**src/rtl/conv_stream_engine_pkg.sv**
```systemverilog
// Shared types and helpers for the streaming 1-D convolution engine.
package conv_stream_engine_pkg;

  typedef enum logic [2:0] {
    IDLE   = 3'd0,
    LOAD_F = 3'd1,
    LOAD_X = 3'd2,
    MAC    = 3'd3,
    OUT    = 3'd4
  } state_t;

  function automatic int ceil_div(input int a, input int b);
    return (a + b - 1) / b;
  endfunction

  // Minimum one bit, so single-entry counters still have a legal width.
  function automatic int bits_for(input int n);
    return (n <= 2) ? 1 : $clog2(n);
  endfunction

endpackage

```
**src/rtl/conv_stream_engine_if.sv**
```systemverilog
// Filter, sample and result streams of the convolution engine as one bundle.
interface conv_stream_engine_if #(
  parameter int WIDTH = 16
);
  logic signed [WIDTH-1:0] s_data_f;
  logic                    s_valid_f;
  logic                    s_ready_f;
  logic signed [WIDTH-1:0] s_data_x;
  logic                    s_valid_x;
  logic                    s_ready_x;
  logic signed [WIDTH-1:0] m_data_y;
  logic                    m_valid_y;
  logic                    m_ready_y;

  modport master (
    output s_data_f, s_valid_f, s_data_x, s_valid_x, m_ready_y,
    input  s_ready_f, s_ready_x, m_data_y, m_valid_y
  );

  modport slave (
    input  s_data_f, s_valid_f, s_data_x, s_valid_x, m_ready_y,
    output s_ready_f, s_ready_x, m_data_y, m_valid_y
  );
endinterface

```
**src/rtl/conv_mac_lane.sv**
```systemverilog
// One MAC lane: saturated product register, saturating accumulator, optional ReLU.
module conv_mac_lane #(
  parameter int WIDTH = 16,
  parameter int RELU  = 1
) (
  input  logic                    clk,
  input  logic                    reset,
  input  logic                    clr_i,
  input  logic                    mul_en_i,
  input  logic                    acc_en_i,
  input  logic signed [WIDTH-1:0] x_i,
  input  logic signed [WIDTH-1:0] f_i,
  output logic signed [WIDTH-1:0] y_o
);

  localparam logic signed [WIDTH-1:0] MAXV = {1'b0, {(WIDTH-1){1'b1}}};
  localparam logic signed [WIDTH-1:0] MINV = {1'b1, {(WIDTH-1){1'b0}}};

  logic signed [2*WIDTH-1:0] prod_full;
  logic signed [WIDTH-1:0]   prod_sat;
  logic signed [WIDTH-1:0]   prod_q;
  logic signed [WIDTH-1:0]   acc_q;
  logic signed [WIDTH-1:0]   acc_d;
  logic        [WIDTH:0]     sum;

  assign prod_full = x_i * f_i;

  // A value fits in WIDTH bits when its top WIDTH+1 bits are all sign copies.
  always_comb begin
    prod_sat = prod_full[WIDTH-1:0];
    if (prod_full[2*WIDTH-1:WIDTH-1] != {(WIDTH+1){prod_full[2*WIDTH-1]}})
      prod_sat = prod_full[2*WIDTH-1] ? MINV : MAXV;
    sum   = {acc_q[WIDTH-1], acc_q} + {prod_q[WIDTH-1], prod_q};
    acc_d = sum[WIDTH-1:0];
    if (sum[WIDTH] != sum[WIDTH-1])
      acc_d = sum[WIDTH] ? MINV : MAXV;
  end

  always_ff @(posedge clk) begin
    if (reset) begin
      prod_q <= '0;
      acc_q  <= '0;
    end else begin
      if (mul_en_i) prod_q <= prod_sat;
      if (clr_i) acc_q <= '0;
      else if (acc_en_i) acc_q <= acc_d;
    end
  end

  assign y_o = ((RELU != 0) && acc_q[WIDTH-1]) ? '0 : acc_q;

endmodule

```
**src/rtl/conv_stream_engine.sv**
```systemverilog
// Streaming 1-D valid convolution with run-time loadable filter and P parallel MAC lanes.
// state  | meaning
// IDLE   | waiting for a filter load or (once a filter is loaded) the first sample
// LOAD_F | accepting f[1..LENF-1]
// LOAD_X | accepting x[1..LENX-1]
// MAC    | reading RAMs and accumulating one group of P outputs
// OUT    | presenting the group's valid lanes in order
module conv_stream_engine
  import conv_stream_engine_pkg::*;
#(
  parameter int WIDTH = 16,
  parameter int LENX  = 64,
  parameter int LENF  = 33,
  parameter int P     = 2,
  parameter int RELU  = 1
) (
  input logic                 clk,
  input logic                 reset,
  conv_stream_engine_if.slave bus
);

  localparam int NOUT = LENX - LENF + 1;
  localparam int NGRP = ceil_div(NOUT, P);
  localparam int AW   = bits_for(LENX);
  localparam int FW   = bits_for(LENF);
  localparam int CYW  = bits_for(LENF + 2);
  localparam int LW   = bits_for(P);
  localparam int GW   = bits_for(NGRP);

  state_t          state_q, state_d;
  logic            f_loaded_q, f_loaded_d;
  logic [FW-1:0]   f_cnt_q, f_cnt_d;
  logic [AW-1:0]   x_cnt_q, x_cnt_d;
  logic [CYW-1:0]  cyc_q, cyc_d;
  logic [AW-1:0]   base_q, base_d;
  logic [GW-1:0]   grp_q, grp_d;
  logic [LW-1:0]   lane_q, lane_d;

  logic signed [WIDTH-1:0] f_mem [LENF];
  logic signed [WIDTH-1:0] x_mem [P][LENX];
  logic signed [WIDTH-1:0] f_rd_q;
  logic signed [WIDTH-1:0] lane_y [P];
  logic signed [WIDTH-1:0] m_data;
  logic [P-1:0]            lane_act;
  logic [AW-1:0]           x_addr [P];

  logic s_ready_f, s_ready_x, f_fire, x_fire;
  logic rd_en, mac_clr, mac_mul, mac_acc, lane_last;

  // x waits for the filter, and a pending coefficient wins the IDLE arbitration.
  assign s_ready_f = !reset && ((state_q == IDLE) || (state_q == LOAD_F));
  assign s_ready_x = !reset && ((state_q == LOAD_X) ||
                     ((state_q == IDLE) && f_loaded_q && !bus.s_valid_f));
  assign f_fire    = bus.s_valid_f && s_ready_f;
  assign x_fire    = bus.s_valid_x && s_ready_x;

  // Pipeline: read at cycle c, product at c+1, accumulate at c+2.
  assign rd_en   = (state_q == MAC) && (cyc_q < CYW'(LENF));
  assign mac_clr = (state_q == MAC) && (cyc_q == '0);
  assign mac_mul = (state_q == MAC) && (cyc_q != '0) && (cyc_q <= CYW'(LENF));
  assign mac_acc = (state_q == MAC) && (cyc_q >= CYW'(2));

  always_comb begin
    for (int l = 0; l < P; l++) begin
      lane_act[l] = (int'(base_q) + l) < NOUT;
      x_addr[l]   = base_q + AW'(l) + AW'(cyc_q);
    end
  end

  assign lane_last = (lane_q == LW'(P - 1)) || ((int'(base_q) + int'(lane_q) + 1) >= NOUT);

  always_ff @(posedge clk) begin
    if (f_fire) f_mem[f_cnt_q] <= bus.s_data_f;
    if (rd_en) f_rd_q <= f_mem[cyc_q[FW-1:0]];
  end

  // Every lane keeps its own sample copy so all lanes read in the same cycle.
  always_ff @(posedge clk) begin
    for (int l = 0; l < P; l++)
      if (x_fire) x_mem[l][x_cnt_q] <= bus.s_data_x;
  end

  for (genvar l = 0; l < P; l++) begin : g_lane
    logic signed [WIDTH-1:0] x_rd_q;

    always_ff @(posedge clk) begin
      if (rd_en && lane_act[l]) x_rd_q <= x_mem[l][x_addr[l]];
    end

    conv_mac_lane #(
      .WIDTH (WIDTH),
      .RELU  (RELU)
    ) u_lane (
      .clk      (clk),
      .reset    (reset),
      .clr_i    (mac_clr),
      .mul_en_i (mac_mul),
      .acc_en_i (mac_acc),
      .x_i      (x_rd_q),
      .f_i      (f_rd_q),
      .y_o      (lane_y[l])
    );
  end

  always_comb begin
    state_d    = state_q;
    f_loaded_d = f_loaded_q;
    f_cnt_d    = f_cnt_q;
    x_cnt_d    = x_cnt_q;
    cyc_d      = cyc_q;
    base_d     = base_q;
    grp_d      = grp_q;
    lane_d     = lane_q;
    case (state_q)
      IDLE: begin
        if (f_fire) begin
          state_d = LOAD_F;
          f_cnt_d = FW'(1);
        end else if (x_fire) begin
          state_d = LOAD_X;
          x_cnt_d = AW'(1);
        end
      end
      LOAD_F: begin
        if (f_fire) begin
          if (f_cnt_q == FW'(LENF - 1)) begin
            state_d    = IDLE;
            f_cnt_d    = '0;
            f_loaded_d = 1'b1;
          end else begin
            f_cnt_d = f_cnt_q + 1'b1;
          end
        end
      end
      LOAD_X: begin
        if (x_fire) begin
          if (x_cnt_q == AW'(LENX - 1)) begin
            state_d = MAC;
            x_cnt_d = '0;
            cyc_d   = '0;
            base_d  = '0;
            grp_d   = '0;
          end else begin
            x_cnt_d = x_cnt_q + 1'b1;
          end
        end
      end
      MAC: begin
        if (cyc_q == CYW'(LENF + 1)) begin
          state_d = OUT;
          lane_d  = '0;
        end else begin
          cyc_d = cyc_q + 1'b1;
        end
      end
      OUT: begin
        if (bus.m_ready_y) begin
          if (lane_last) begin
            if (grp_q == GW'(NGRP - 1)) begin
              state_d = IDLE;
            end else begin
              state_d = MAC;
              cyc_d   = '0;
              base_d  = base_q + AW'(P);
              grp_d   = grp_q + 1'b1;
            end
          end else begin
            lane_d = lane_q + 1'b1;
          end
        end
      end
      default: state_d = IDLE;
    endcase
  end

  always_ff @(posedge clk) begin
    if (reset) begin
      state_q    <= IDLE;
      f_loaded_q <= 1'b0;
      f_cnt_q    <= '0;
      x_cnt_q    <= '0;
      cyc_q      <= '0;
      base_q     <= '0;
      grp_q      <= '0;
      lane_q     <= '0;
    end else begin
      state_q    <= state_d;
      f_loaded_q <= f_loaded_d;
      f_cnt_q    <= f_cnt_d;
      x_cnt_q    <= x_cnt_d;
      cyc_q      <= cyc_d;
      base_q     <= base_d;
      grp_q      <= grp_d;
      lane_q     <= lane_d;
    end
  end

  always_comb begin
    m_data = '0;
    if (state_q == OUT) m_data = lane_y[lane_q];
  end

  assign bus.s_ready_f = s_ready_f;
  assign bus.s_ready_x = s_ready_x;
  assign bus.m_valid_y = (state_q == OUT);
  assign bus.m_data_y  = m_data;

endmodule

```
**src/flat_wrapper.sv**
```systemverilog
// flat-port wrapper written by rule: the top's interface ports become plain ports
module conv_stream_engine_flat import conv_stream_engine_pkg::*;
#(
  parameter int WIDTH = 16,
  parameter int LENX  = 64,
  parameter int LENF  = 33,
  parameter int P     = 2,
  parameter int RELU  = 1
)
  (clk, reset, bus_s_data_f, bus_s_valid_f, bus_s_data_x, bus_s_valid_x, bus_m_ready_y, bus_s_ready_f, bus_s_ready_x, bus_m_data_y, bus_m_valid_y);
  conv_stream_engine_if #(.WIDTH(WIDTH)) bus_i ();
  input logic clk;
  input logic reset;
  input wire logic [$bits(bus_i.s_data_f)-1:0] bus_s_data_f;
  input wire logic [$bits(bus_i.s_valid_f)-1:0] bus_s_valid_f;
  input wire logic [$bits(bus_i.s_data_x)-1:0] bus_s_data_x;
  input wire logic [$bits(bus_i.s_valid_x)-1:0] bus_s_valid_x;
  input wire logic [$bits(bus_i.m_ready_y)-1:0] bus_m_ready_y;
  output wire logic [$bits(bus_i.s_ready_f)-1:0] bus_s_ready_f;
  output wire logic [$bits(bus_i.s_ready_x)-1:0] bus_s_ready_x;
  output wire logic [$bits(bus_i.m_data_y)-1:0] bus_m_data_y;
  output wire logic [$bits(bus_i.m_valid_y)-1:0] bus_m_valid_y;
  assign bus_i.s_data_f = bus_s_data_f;
  assign bus_i.s_valid_f = bus_s_valid_f;
  assign bus_i.s_data_x = bus_s_data_x;
  assign bus_i.s_valid_x = bus_s_valid_x;
  assign bus_i.m_ready_y = bus_m_ready_y;
  assign bus_s_ready_f = bus_i.s_ready_f;
  assign bus_s_ready_x = bus_i.s_ready_x;
  assign bus_m_data_y = bus_i.m_data_y;
  assign bus_m_valid_y = bus_i.m_valid_y;
  conv_stream_engine #(.WIDTH(WIDTH), .LENX(LENX), .LENF(LENF), .P(P), .RELU(RELU)) u_core (.clk(clk), .reset(reset), .bus(bus_i));
endmodule
```
**config.mk**
```make
export PLATFORM = ihp-sg13g2
export DESIGN_NAME = conv_stream_engine_flat
export DESIGN_NICKNAME = d
export VERILOG_FILES = /design/src/rtl/conv_stream_engine_pkg.sv /design/src/rtl/conv_stream_engine_if.sv /design/src/rtl/conv_mac_lane.sv /design/src/rtl/conv_stream_engine.sv /design/src/flat_wrapper.sv
export SDC_FILE = /design/constraint.sdc
export NUM_CORES = 2
export LEC_CHECK = 0
export BUFFER_PORTS_ARGS = -buffer_cell sg13g2_buf_4
export CORE_MARGIN = 20
export CORE_UTILIZATION = 45
export DETAILED_ROUTE_END_ITERATION = 10
export MAX_ROUTING_LAYER = Metal4
export PLACE_DENSITY = 0.68
export SETUP_SLACK_MARGIN = 0.4
export SLEW_MARGIN = 20
export SYNTH_ARGS = -nofsm -noshare
export SYNTH_HDL_FRONTEND = slang
export SYNTH_SLANG_ARGS = --single-unit
```
**constraint.sdc**
```tcl
create_clock -name clk -period 5 [get_ports clk]
set_input_delay 0.25 -clock clk [delete_from_list [all_inputs] [get_ports clk]]
set_output_delay 0.25 -clock clk [all_outputs]
set_load 0.05 [all_outputs]
```
**ihp-sg13g2_excerpts/config.mk**
```make
# From ihp-sg13g2/config.mk (excerpt)
# A value set with ?= is a default, which the design's own settings replace.
export DONT_USE_CELLS += \
sg13g2_lgcp_1 \
sg13g2_sighold \
sg13g2_slgcp_1 \
sg13g2_dfrbp_2
export MIN_ROUTING_LAYER    ?= Metal2
export MAX_ROUTING_LAYER    ?= Metal5
```
**ihp-sg13g2_excerpts/tech.lef**
```lef
# From ihp-sg13g2/lef/sg13g2_tech.lef (excerpt)
LAYER Metal1
  TYPE ROUTING ;
  DIRECTION HORIZONTAL ;
  PITCH 0.42 ;
  WIDTH 0.16 ;
END Metal1
LAYER Metal2
  TYPE ROUTING ;
  DIRECTION VERTICAL ;
  PITCH 0.48 ;
  WIDTH 0.20 ;
END Metal2
LAYER Metal3
  TYPE ROUTING ;
  DIRECTION HORIZONTAL ;
  PITCH 0.42 ;
  WIDTH 0.20 ;
END Metal3
LAYER Metal4
  TYPE ROUTING ;
  DIRECTION VERTICAL ;
  PITCH 0.48 ;
  WIDTH 0.20 ;
END Metal4
LAYER Metal5
  TYPE ROUTING ;
  DIRECTION HORIZONTAL ;
  PITCH 0.42 ;
  WIDTH 0.20 ;
END Metal5
# From ihp-sg13g2/lef/sg13g2_stdcell.lef (excerpt)
SITE CoreSite
  CLASS CORE ;
  SIZE 0.48 BY 3.78 ;
END CoreSite
```
**ihp-sg13g2_excerpts/setRC.tcl**
```tcl
# From ihp-sg13g2/setRC.tcl (excerpt)
# kohm/um and pF/um, for estimates until the routed wires are extracted.
set_layer_rc -layer Metal2 -resistance 2.53519E-03 -capacitance 1.69121E-04
set_layer_rc -layer Metal3 -resistance 1.54329E-03 -capacitance 1.82832E-04
set_layer_rc -layer Metal4 -resistance 6.31424E-04 -capacitance 1.66454E-04
set_layer_rc -layer Metal5 -resistance 6.84051E-04 -capacitance 8.57431E-05
set_wire_rc -signal -resistance 2.07259E-03 -capacitance 1.73072E-04
set_wire_rc -clock -resistance 2.48603E-03 -capacitance 1.44812E-04
```
**ihp-sg13g2_excerpts/cells.lib**
```liberty
/* Excerpt of the cell library that the flow read, with its values unchanged. It holds, for a
   selection of cell families, the type with the most instances after synthesis. It also covers part
   of the worst setup path after synthesis. Some of that path's arcs have their delay table, in
   full. Where several tables fit an arc's edges, the slowest sets its delay; tables that set no
   delay on this path are left out. Everything else is left out. */
/* ihp-sg13g2/lib/sg13g2_stdcell_typ_1p20V_25C.lib */
library (sg13g2_stdcell_typ_1p20V_25C) {
  delay_model : table_lookup;
  capacitive_load_unit (1,pf);
  leakage_power_unit : "1pW";
  time_unit : "1ns";
  voltage_unit : "1V";
  nom_temperature : 25;
  nom_voltage : 1.2;
  operating_conditions (sg13g2_stdcell_typ_1p20V_25C) {
    process : 1;
    temperature : 25;
    voltage : 1.2;
  }
  lu_table_template (TIMING_DELAY_7x7ds1) {
    variable_1 : input_net_transition;
    variable_2 : total_output_net_capacitance;
  }
  cell (sg13g2_a21o_2) {
    area : 14.5152;
    pin (X) {
      direction : "output";
      function : "((A1*A2)+B1)";
      max_capacitance : 0.6;
      timing () {
        related_pin : "A2";
        timing_sense : positive_unate;
        timing_type : combinational;
        when : "!B1";
        cell_rise (TIMING_DELAY_7x7ds1) {
          index_1 ("0.0186, 0.0966, 0.174, 0.3294, 0.6408, 1.263, 2.5074");
          index_2 ("0.001, 0.0468, 0.078, 0.1296, 0.216, 0.36, 0.6");
          values ( \
            "0.0900747, 0.167416, 0.211549, 0.283616, 0.403707, 0.603208, 0.934935", \
            "0.124156, 0.202096, 0.246234, 0.318293, 0.438209, 0.637695, 0.969691", \
            "0.149722, 0.229063, 0.273381, 0.345436, 0.465369, 0.66495, 0.996824", \
            "0.188454, 0.271042, 0.315094, 0.387195, 0.507055, 0.706463, 1.0386", \
            "0.245533, 0.334261, 0.378575, 0.450272, 0.570085, 0.769418, 1.10161", \
            "0.321702, 0.424072, 0.469333, 0.54099, 0.65999, 0.859163, 1.19016", \
            "0.418851, 0.542019, 0.590278, 0.66265, 0.783008, 0.982274, 1.31298" \
          );
        }
      }
    }
    pin (A1) {
      direction : "input";
      capacitance : 0.00289873;
    }
    pin (A2) {
      direction : "input";
      capacitance : 0.00289238;
    }
    pin (B1) {
      direction : "input";
      capacitance : 0.00274853;
    }
  }
  cell (sg13g2_and2_1) {
    area : 9.072;
    pin (X) {
      direction : "output";
      function : "(A*B)";
      max_capacitance : 0.3;
      timing () {
        related_pin : "B";
        timing_sense : positive_unate;
        timing_type : combinational;
        cell_rise (TIMING_DELAY_7x7ds1) {
          index_1 ("0.0186, 0.0966, 0.174, 0.3294, 0.6408, 1.263, 2.5074");
          index_2 ("0.001, 0.0234, 0.039, 0.0648, 0.108, 0.18, 0.3");
          values ( \
            "0.0708644, 0.139707, 0.183297, 0.254913, 0.374553, 0.573992, 0.906072", \
            "0.101782, 0.171414, 0.21506, 0.286705, 0.406499, 0.60576, 0.938076", \
            "0.12286, 0.19369, 0.237393, 0.309169, 0.428788, 0.628273, 0.960245", \
            "0.153264, 0.226618, 0.270243, 0.341977, 0.461873, 0.661303, 0.993491", \
            "0.194895, 0.275986, 0.319144, 0.390797, 0.510158, 0.709518, 1.04161", \
            "0.249501, 0.343695, 0.388548, 0.460117, 0.57928, 0.778562, 1.11102", \
            "0.321032, 0.436225, 0.485923, 0.559083, 0.679413, 0.879465, 1.2122" \
          );
        }
      }
    }
    pin (A) {
      direction : "input";
      capacitance : 0.00254256;
    }
    pin (B) {
      direction : "input";
      capacitance : 0.00253612;
    }
  }
  cell (sg13g2_buf_1) {
    area : 7.2576;
    cell_leakage_power : 110.317;
    pin (X) {
      direction : "output";
      function : "A";
      max_capacitance : 0.3;
    }
    pin (A) {
      direction : "input";
      capacitance : 0.00226339;
    }
  }
  cell (sg13g2_dfrbpq_1) {
    area : 48.9888;
    cell_leakage_power : 510.516;
    pin (Q) {
      direction : "output";
      function : "IQ";
      max_capacitance : 0.3;
    }
    pin (CLK) {
      direction : "input";
      capacitance : 0.00276968;
    }
    pin (D) {
      direction : "input";
      capacitance : 0.00141962;
    }
    pin (RESET_B) {
      direction : "input";
      capacitance : 0.00508666;
    }
    ff (IQ,IQN) {
      clear : "RESET_B'";
      clocked_on : "CLK";
      next_state : "D";
    }
  }
  cell (sg13g2_mux2_1) {
    area : 18.144;
    cell_leakage_power : 246.339;
    pin (X) {
      direction : "output";
      function : "(!S*A0)+(S*A1)";
      max_capacitance : 0.3;
    }
    pin (A0) {
      direction : "input";
      capacitance : 0.00278055;
    }
    pin (A1) {
      direction : "input";
      capacitance : 0.00288461;
    }
    pin (S) {
      direction : "input";
      capacitance : 0.00505031;
    }
  }
  cell (sg13g2_nand2_1) {
    area : 7.2576;
    cell_leakage_power : 81.2456;
    pin (Y) {
      direction : "output";
      function : "!(A*B)";
      max_capacitance : 0.3;
    }
    pin (A) {
      direction : "input";
      capacitance : 0.00288593;
    }
    pin (B) {
      direction : "input";
      capacitance : 0.00297812;
    }
  }
  cell (sg13g2_nor4_1) {
    area : 10.8864;
    pin (Y) {
      direction : "output";
      function : "!(A+B+C+D)";
      max_capacitance : 0.3;
      timing () {
        related_pin : "C";
        timing_sense : negative_unate;
        timing_type : combinational;
        cell_rise (TIMING_DELAY_7x7ds1) {
          index_1 ("0.0186, 0.0966, 0.174, 0.3294, 0.6408, 1.263, 2.5074");
          index_2 ("0.001, 0.0234, 0.039, 0.0648, 0.108, 0.18, 0.3");
          values ( \
            "0.0976314, 0.364548, 0.54786, 0.850522, 1.35733, 2.20188, 3.60953", \
            "0.121566, 0.390387, 0.574334, 0.877756, 1.38513, 2.22972, 3.63807", \
            "0.138547, 0.414868, 0.598958, 0.902999, 1.41077, 2.25563, 3.66303", \
            "0.163263, 0.464243, 0.65016, 0.954189, 1.46602, 2.3075, 3.71508", \
            "0.196513, 0.553397, 0.750414, 1.06015, 1.56927, 2.41505, 3.82401", \
            "0.248166, 0.692321, 0.918785, 1.25439, 1.78005, 2.62844, 4.03674", \
            "0.331906, 0.897811, 1.17703, 1.5711, 2.1554, 3.04668, 4.46944" \
          );
        }
      }
    }
    pin (A) {
      direction : "input";
      capacitance : 0.00298675;
    }
    pin (B) {
      direction : "input";
      capacitance : 0.003003;
    }
    pin (C) {
      direction : "input";
      capacitance : 0.00297233;
    }
    pin (D) {
      direction : "input";
      capacitance : 0.00283259;
    }
  }
  cell (sg13g2_xnor2_1) {
    area : 14.5152;
    cell_leakage_power : 194.767;
    pin (Y) {
      direction : "output";
      function : "!(A^B)";
      max_capacitance : 0.3;
    }
    pin (A) {
      direction : "input";
      capacitance : 0.00562179;
    }
    pin (B) {
      direction : "input";
      capacitance : 0.00508831;
    }
  }
}
```
# The excerpt's cells in the synthesized netlist
synth_cells_by_type:
  columns: ["lib_cell", "n", "total_area_um2"]
  rows:
  - ["mux2_1", 1796, 32586.6]
  - ["dfrbpq_1", 1696, 83085.0]
  - ["buf_1", 1196, 8680.1]
  - ["nand2_1", 1149, 8339.0]
  - ["xnor2_1", 845, 12265.3]
  - ["and2_1", 184, 1669.2]
  - ["nor4_1", 29, 315.7]
  - ["a21o_2", 1, 14.5]
  - ["other types (33)", 4913, 67398.3]
  - ["total", 11809, 214353.8]

# Cell delays on the worst setup path before layout
# Ideal clock, no wire load.
synth_path_start:
  path_type: "reg-to-reg"
  launch_clk_at_ns: 0.0000
synth_arcs:
  columns: ["lib_cell", "pins", "edge_in_out", "input_slew_ns", "output_load_pF", "cell_delay_ns", "out_arrival_ns"]
  rows:
  - ["dfrbpq_1", "CLK to Q", "rise to rise", 0.0000, 0.0039, 0.1557, 0.1557]
  - ["buf_4", "A to X", "rise to rise", 0.0281, 0.0203, 0.0917, 0.2474]
  - ["buf_16", "A to X", "rise to rise", 0.0378, 0.0384, 0.0727, 0.3200]
  - ["buf_8", "A to X", "rise to rise", 0.0244, 0.0459, 0.0763, 0.3963]
  - ["buf_8", "A to X", "rise to rise", 0.0363, 0.0356, 0.0780, 0.4743]
  - ["nand4_1", "A to Y", "rise to fall", 0.0318, 0.0030, 0.0777, 0.5520]
  - ["a21oi_1", "A2 to Y", "fall to rise", 0.0737, 0.0172, 0.1728, 0.7249]
  - ["and2_1", "B to X", "rise to rise", 0.1694, 0.0023, 0.1257, 0.8506]
  - ["buf_1", "A to X", "rise to rise", 0.0275, 0.0109, 0.0825, 0.9330]
  - ["mux2_1", "S to X", "rise to fall", 0.0542, 0.0050, 0.1658, 1.0988]
  - ["xor2_1", "B to X", "fall to rise", 0.0414, 0.0114, 0.1202, 1.2190]
  - ["and2_1", "B to X", "rise to rise", 0.1238, 0.0035, 0.1169, 1.3359]
  - ["[16 not listed]", null, null, null, null, null, null]
  - ["xnor2_1", "A to Y", "fall to fall", 0.0306, 0.0058, 0.0974, 3.0302]
  - ["nor4_1", "C to Y", "fall to rise", 0.0580, 0.0031, 0.1348, 3.1650]
  - ["nand3_1", "C to Y", "rise to fall", 0.1176, 0.0030, 0.1004, 3.2654]
  - ["nor4_1", "B to Y", "fall to rise", 0.0610, 0.0033, 0.1521, 3.4175]
  - ["o21ai_1", "B1 to Y", "rise to fall", 0.1218, 0.0024, 0.0625, 3.4800]
  - ["or4_1", "C to X", "fall to fall", 0.0455, 0.0054, 0.1921, 3.6722]
  - ["nor3_2", "C to Y", "fall to rise", 0.0498, 0.0029, 0.0644, 3.7366]
  - ["a21o_2", "A2 to X", "rise to rise", 0.0600, 0.0087, 0.1212, 3.8578]
  - ["buf_8", "A to X", "rise to rise", 0.0380, 0.0300, 0.0767, 3.9345]
  - ["buf_16", "A to X", "rise to rise", 0.0292, 0.0258, 0.0660, 4.0005]
  - ["and3_1", "A to X", "rise to rise", 0.0209, 0.0057, 0.1067, 4.1072]
  - ["nor4_2", "C to Y", "rise to fall", 0.0437, 0.0014, 0.0374, 4.1446]
synth_path_end:
  arrival_ns: 4.1446
  required_ns: 4.8682
  path_slack_ns: 0.7236

==> results_dict.tcl <==
set metrics [dict create \
    cts_root_buf "buf_16" \
    synthFlopType "dfrbpq_1" \
    ys_ff_latch 1696 \
    path_max_fanout 8 \
    switching_share_pct 29.3 \
    cp_slowest_cell "a221oi_1" \
    path_depth 45 \
    ir_drop_mv 15.8 \
    ys_seq_area_share_pct 38.8 \
    path_delay_family "compound AO/OA/AOI/OAI gates" \
    avgSynthCellArea_sq_um 18.2 \
    holdCritPathClass "input pin to flip-flop" \
    cp_common_cell "buf_1" \
    synth-simple-area-share_pct 11.7 \
    reg2reg_depth 45 \
    final_layout_size_suffix_gt1_share_pct 5.85 \
    slew_headroom_pct 57.8 \
    gp_congestion 0.608 \
    cp-end-kind "flip-flop" \
    taps 0 \
    synth_compound_area_share_pct 8.77 \
    via_per_inst 6.48 \
    die_h_um 730 \
    p_sw_w 0.0139 \
    rsz0062_at_grt "yes" \
    insertion_delay_ps 490 \
    clockBufferDepth 4 \
    pwr-share-clk_pct 25.7 \
    synthTopCellsByArea "dfrbpq_1 (39%), mux2_1 (15%), mux4_1 (11%)" \
    grt_pass1_wl_mm 710 \
    syn_area_sq_um 214000 \
    fin_tns_setup_ps -6450 \
    yosysMostFrequentCell "mux2_1" \
    ys_types 41 \
    portBuffers 54 \
    dp_hpwl_mm 376 \
    metal2_length_mm 242 \
    worstSetupPathType "flip-flop to flip-flop" \
    synth_comb_area_leader "multiplexers" \
    start_util_pct 45.4 \
    hold_path_depth 5 \
    drtAntennaViolNets 0 \
    p_int_w 0.0336 \
    numClockSinks 1696 \
    worst-path-buf-inv 19 \
    combPwrFrac_pct 33.8 \
    synthDominantCellAreaShare_pct 38.8 \
    synth_xor_area_share_pct 7.61 \
    synthMuxAreaShare_pct 26.1 \
    tightest_slew_ps 1060 \
    violations "fanout limit, setup timing" \
    row_count 181 \
    grt_pass1_vias 92200 \
    grt_util_all_layers_pct 15.5 \
    cts.clk_slew.worst_paths_ps 30 \
    dieArea_sq_um 533000 \
    critPathMaxStageDelay_ps 320 \
    status "complete, but fails checks" \
    finalWorstSetupSlack_ps -458 \
    core_area_sq_um 472000 \
    pwr-share-seq_pct 40.5 \
    drc 0 \
    vias 92800 \
    wl_metal3_mm 224 \
    synthTopCellsByCount "mux2_1 (1796), dfrbpq_1 (1696), buf_1 (1196)" \
    drt-total-wl_mm 489 \
    slew_viol_final 0 \
    powerDensity_nw_per_um2 196 \
    dieWidth_um 730 \
    firstDrtPassIters 7 \
    finalWorstPathRequiredPeriod_ps 5460 \
    syn_to_final_growth_pct 13.4 \
    period_share_pct 109 \
    synth_area_leader_cell "dfrbpq_1" \
    wire_per_inst_um 34.2 \
    dpl_cell_area_sq_um 225000 \
    ys_warn_count 1 \
    synthCells 11800 \
    skew_ps 35.7 \
    leakage_nw 15700 \
    overflow 0 \
    grt_max_degree 17 \
    final_cell_area_sq_um 243000 \
    htreeDepth 5 \
    hold_viol_final 0 \
    nets 14300 \
    cp.arrival_ps 5800 \
    cts_tree "built" \
    setup_violations 17 \
    critPathRequiredTime_ps 5340 \
    cp-start-kind "flip-flop" \
    pin_count 56 \
    max_cap_viol_count 0 \
    wl_metal4_mm 22.5 \
    fmax_ghz 0.183 \
    drtIter0Drc 5936 \
    drv_fanout 1 \
    numCtsBuffers 262 \
    antenna_found_initial 3 \
]
[worst reg2reg max path, delay by kind of cell (launching register included)]
family / cells / stage delay, ps
simple gates: 11 / 1140
flops: 1 / 190
compound gates: 13 / 1960
buf+inv: 19 / 1720
xor+xnor: 2 / 330
[cell type report]
| type | count | area (sq um) |
|---|---|---|
| tie | 1697 | 12300 |
| fill | 25800 | 229000 |
| antenna | 1 | 5.44 |
| multi-input combinational | 8381 | 116000 |
| timing repair buffer | 2078 | 17700 |
| clock inverter | 2 | 21.8 |
| inverter | 192 | 1050 |
| sequential | 1696 | 83100 |
| clock buffer | 273 | 12400 |
[placed cells by master (no fill, tap or decap), types with 65 or more instances in the layout]
cell type	count
a221oi_1	140
nor3_1	115
a22oi_1	225
buf_4	95
dfrbpq_1	1665
mux2_1	1796
mux4_1	613
nand2b_1	240
nand2_1	1131
nor2_1	534
a21o_1	148
buf_16	276
o21ai_1	767
a21oi_1	546
or2_1	126
buf_2	236
xor2_1	279
nand4_1	128
nand3_1	174
buf_1	1645
inv_1	190
xnor2_1	845
buf_8	65
nor2b_1	92
and2_1	180
tiehi	1696
[kinds of logic after synthesis]
family,count (synthesis)
and+or+nand+nor,2977
other,2
DFF,1696
xor gates and xnor gates,1124
AOI/OAI and AO/OA,1871
buffers and inverters,1730
muxes,2409
[path summary, 6_finish.rpt]
kind	startpoint	end	slack [ps]
worst max-delay path	u_core.f_rd_q[4]	u_core.g_lane[1].u_lane.prod_q[2]	-460
worst min-delay path	bus_m_ready_y	u_core.base_q[4]	240
worst max register to register	u_core.f_rd_q[4]	u_core.g_lane[1].u_lane.prod_q[2]	-460
worst min register to register	u_core.f_loaded_q	u_core.f_loaded_q	290
[flip-flops by register name, indices dropped and copies added (netlist names)]
| signal | count |
|---|---|
| u_core.base_q | 5 |
| u_core.cyc_q | 6 |
| u_core.f_cnt_q | 6 |
| u_core.f_loaded_q | 1 |
| u_core.f_mem | 528 |
| u_core.f_rd_q | 16 |
| u_core.g_lane.u_lane.acc_q | 32 |
| u_core.g_lane.u_lane.prod_q | 32 |
| u_core.g_lane.x_rd_q | 32 |
| u_core.grp_q | 4 |
| u_core.lane_q | 1 |
| u_core.state_q | 3 |
| u_core.x_cnt_q | 6 |
| u_core.x_mem | 1024 |
[repair_timing]
action	in CTS	in global routing
hold buffers	34	0
cloned	0	0
hold endpoints to repair	272	0
pin swaps	214	163
endpoints found under the setup margin	32	32
setup buffers	368	184
gates resized for setup	132	105
[stage by stage]
stage,std cells,total power [W],util (%),worst slack [ps],hold slack (ps)
finish,14300,0.0476,51.5,-458,235
global placement,13500,0.0336,47.6,-265,276
CTS,14100,0.0467,51.1,244,103
global route,14300,0.0496,51.5,-849,98.9
floorplan,13500,0.0311,-,724,262
detailed placement,13500,0.0337,47.6,-280,280
[routing by layer]
layer	share of wire, %	track usage, %
Metal2	50	26.4
Metal3	46	19.0
Metal4	4.6	0.301
Metal5	0	-
[power groups by stage]
stage | Clock [W] | Combinational, W | Sequential (W)
2_1_floorplan | 0 | 0.0119 | 0.0192
3_3_place_gp | 0 | 0.0141 | 0.0194
3_5_place_dp | 0 | 0.0142 | 0.0194
4_1_cts | 0.0122 | 0.0152 | 0.0193
5_1_grt | 0.0127 | 0.0176 | 0.0193
6_report | 0.0122 | 0.0161 | 0.0193
No activity file was read; power rests on OpenSTA's default activity.
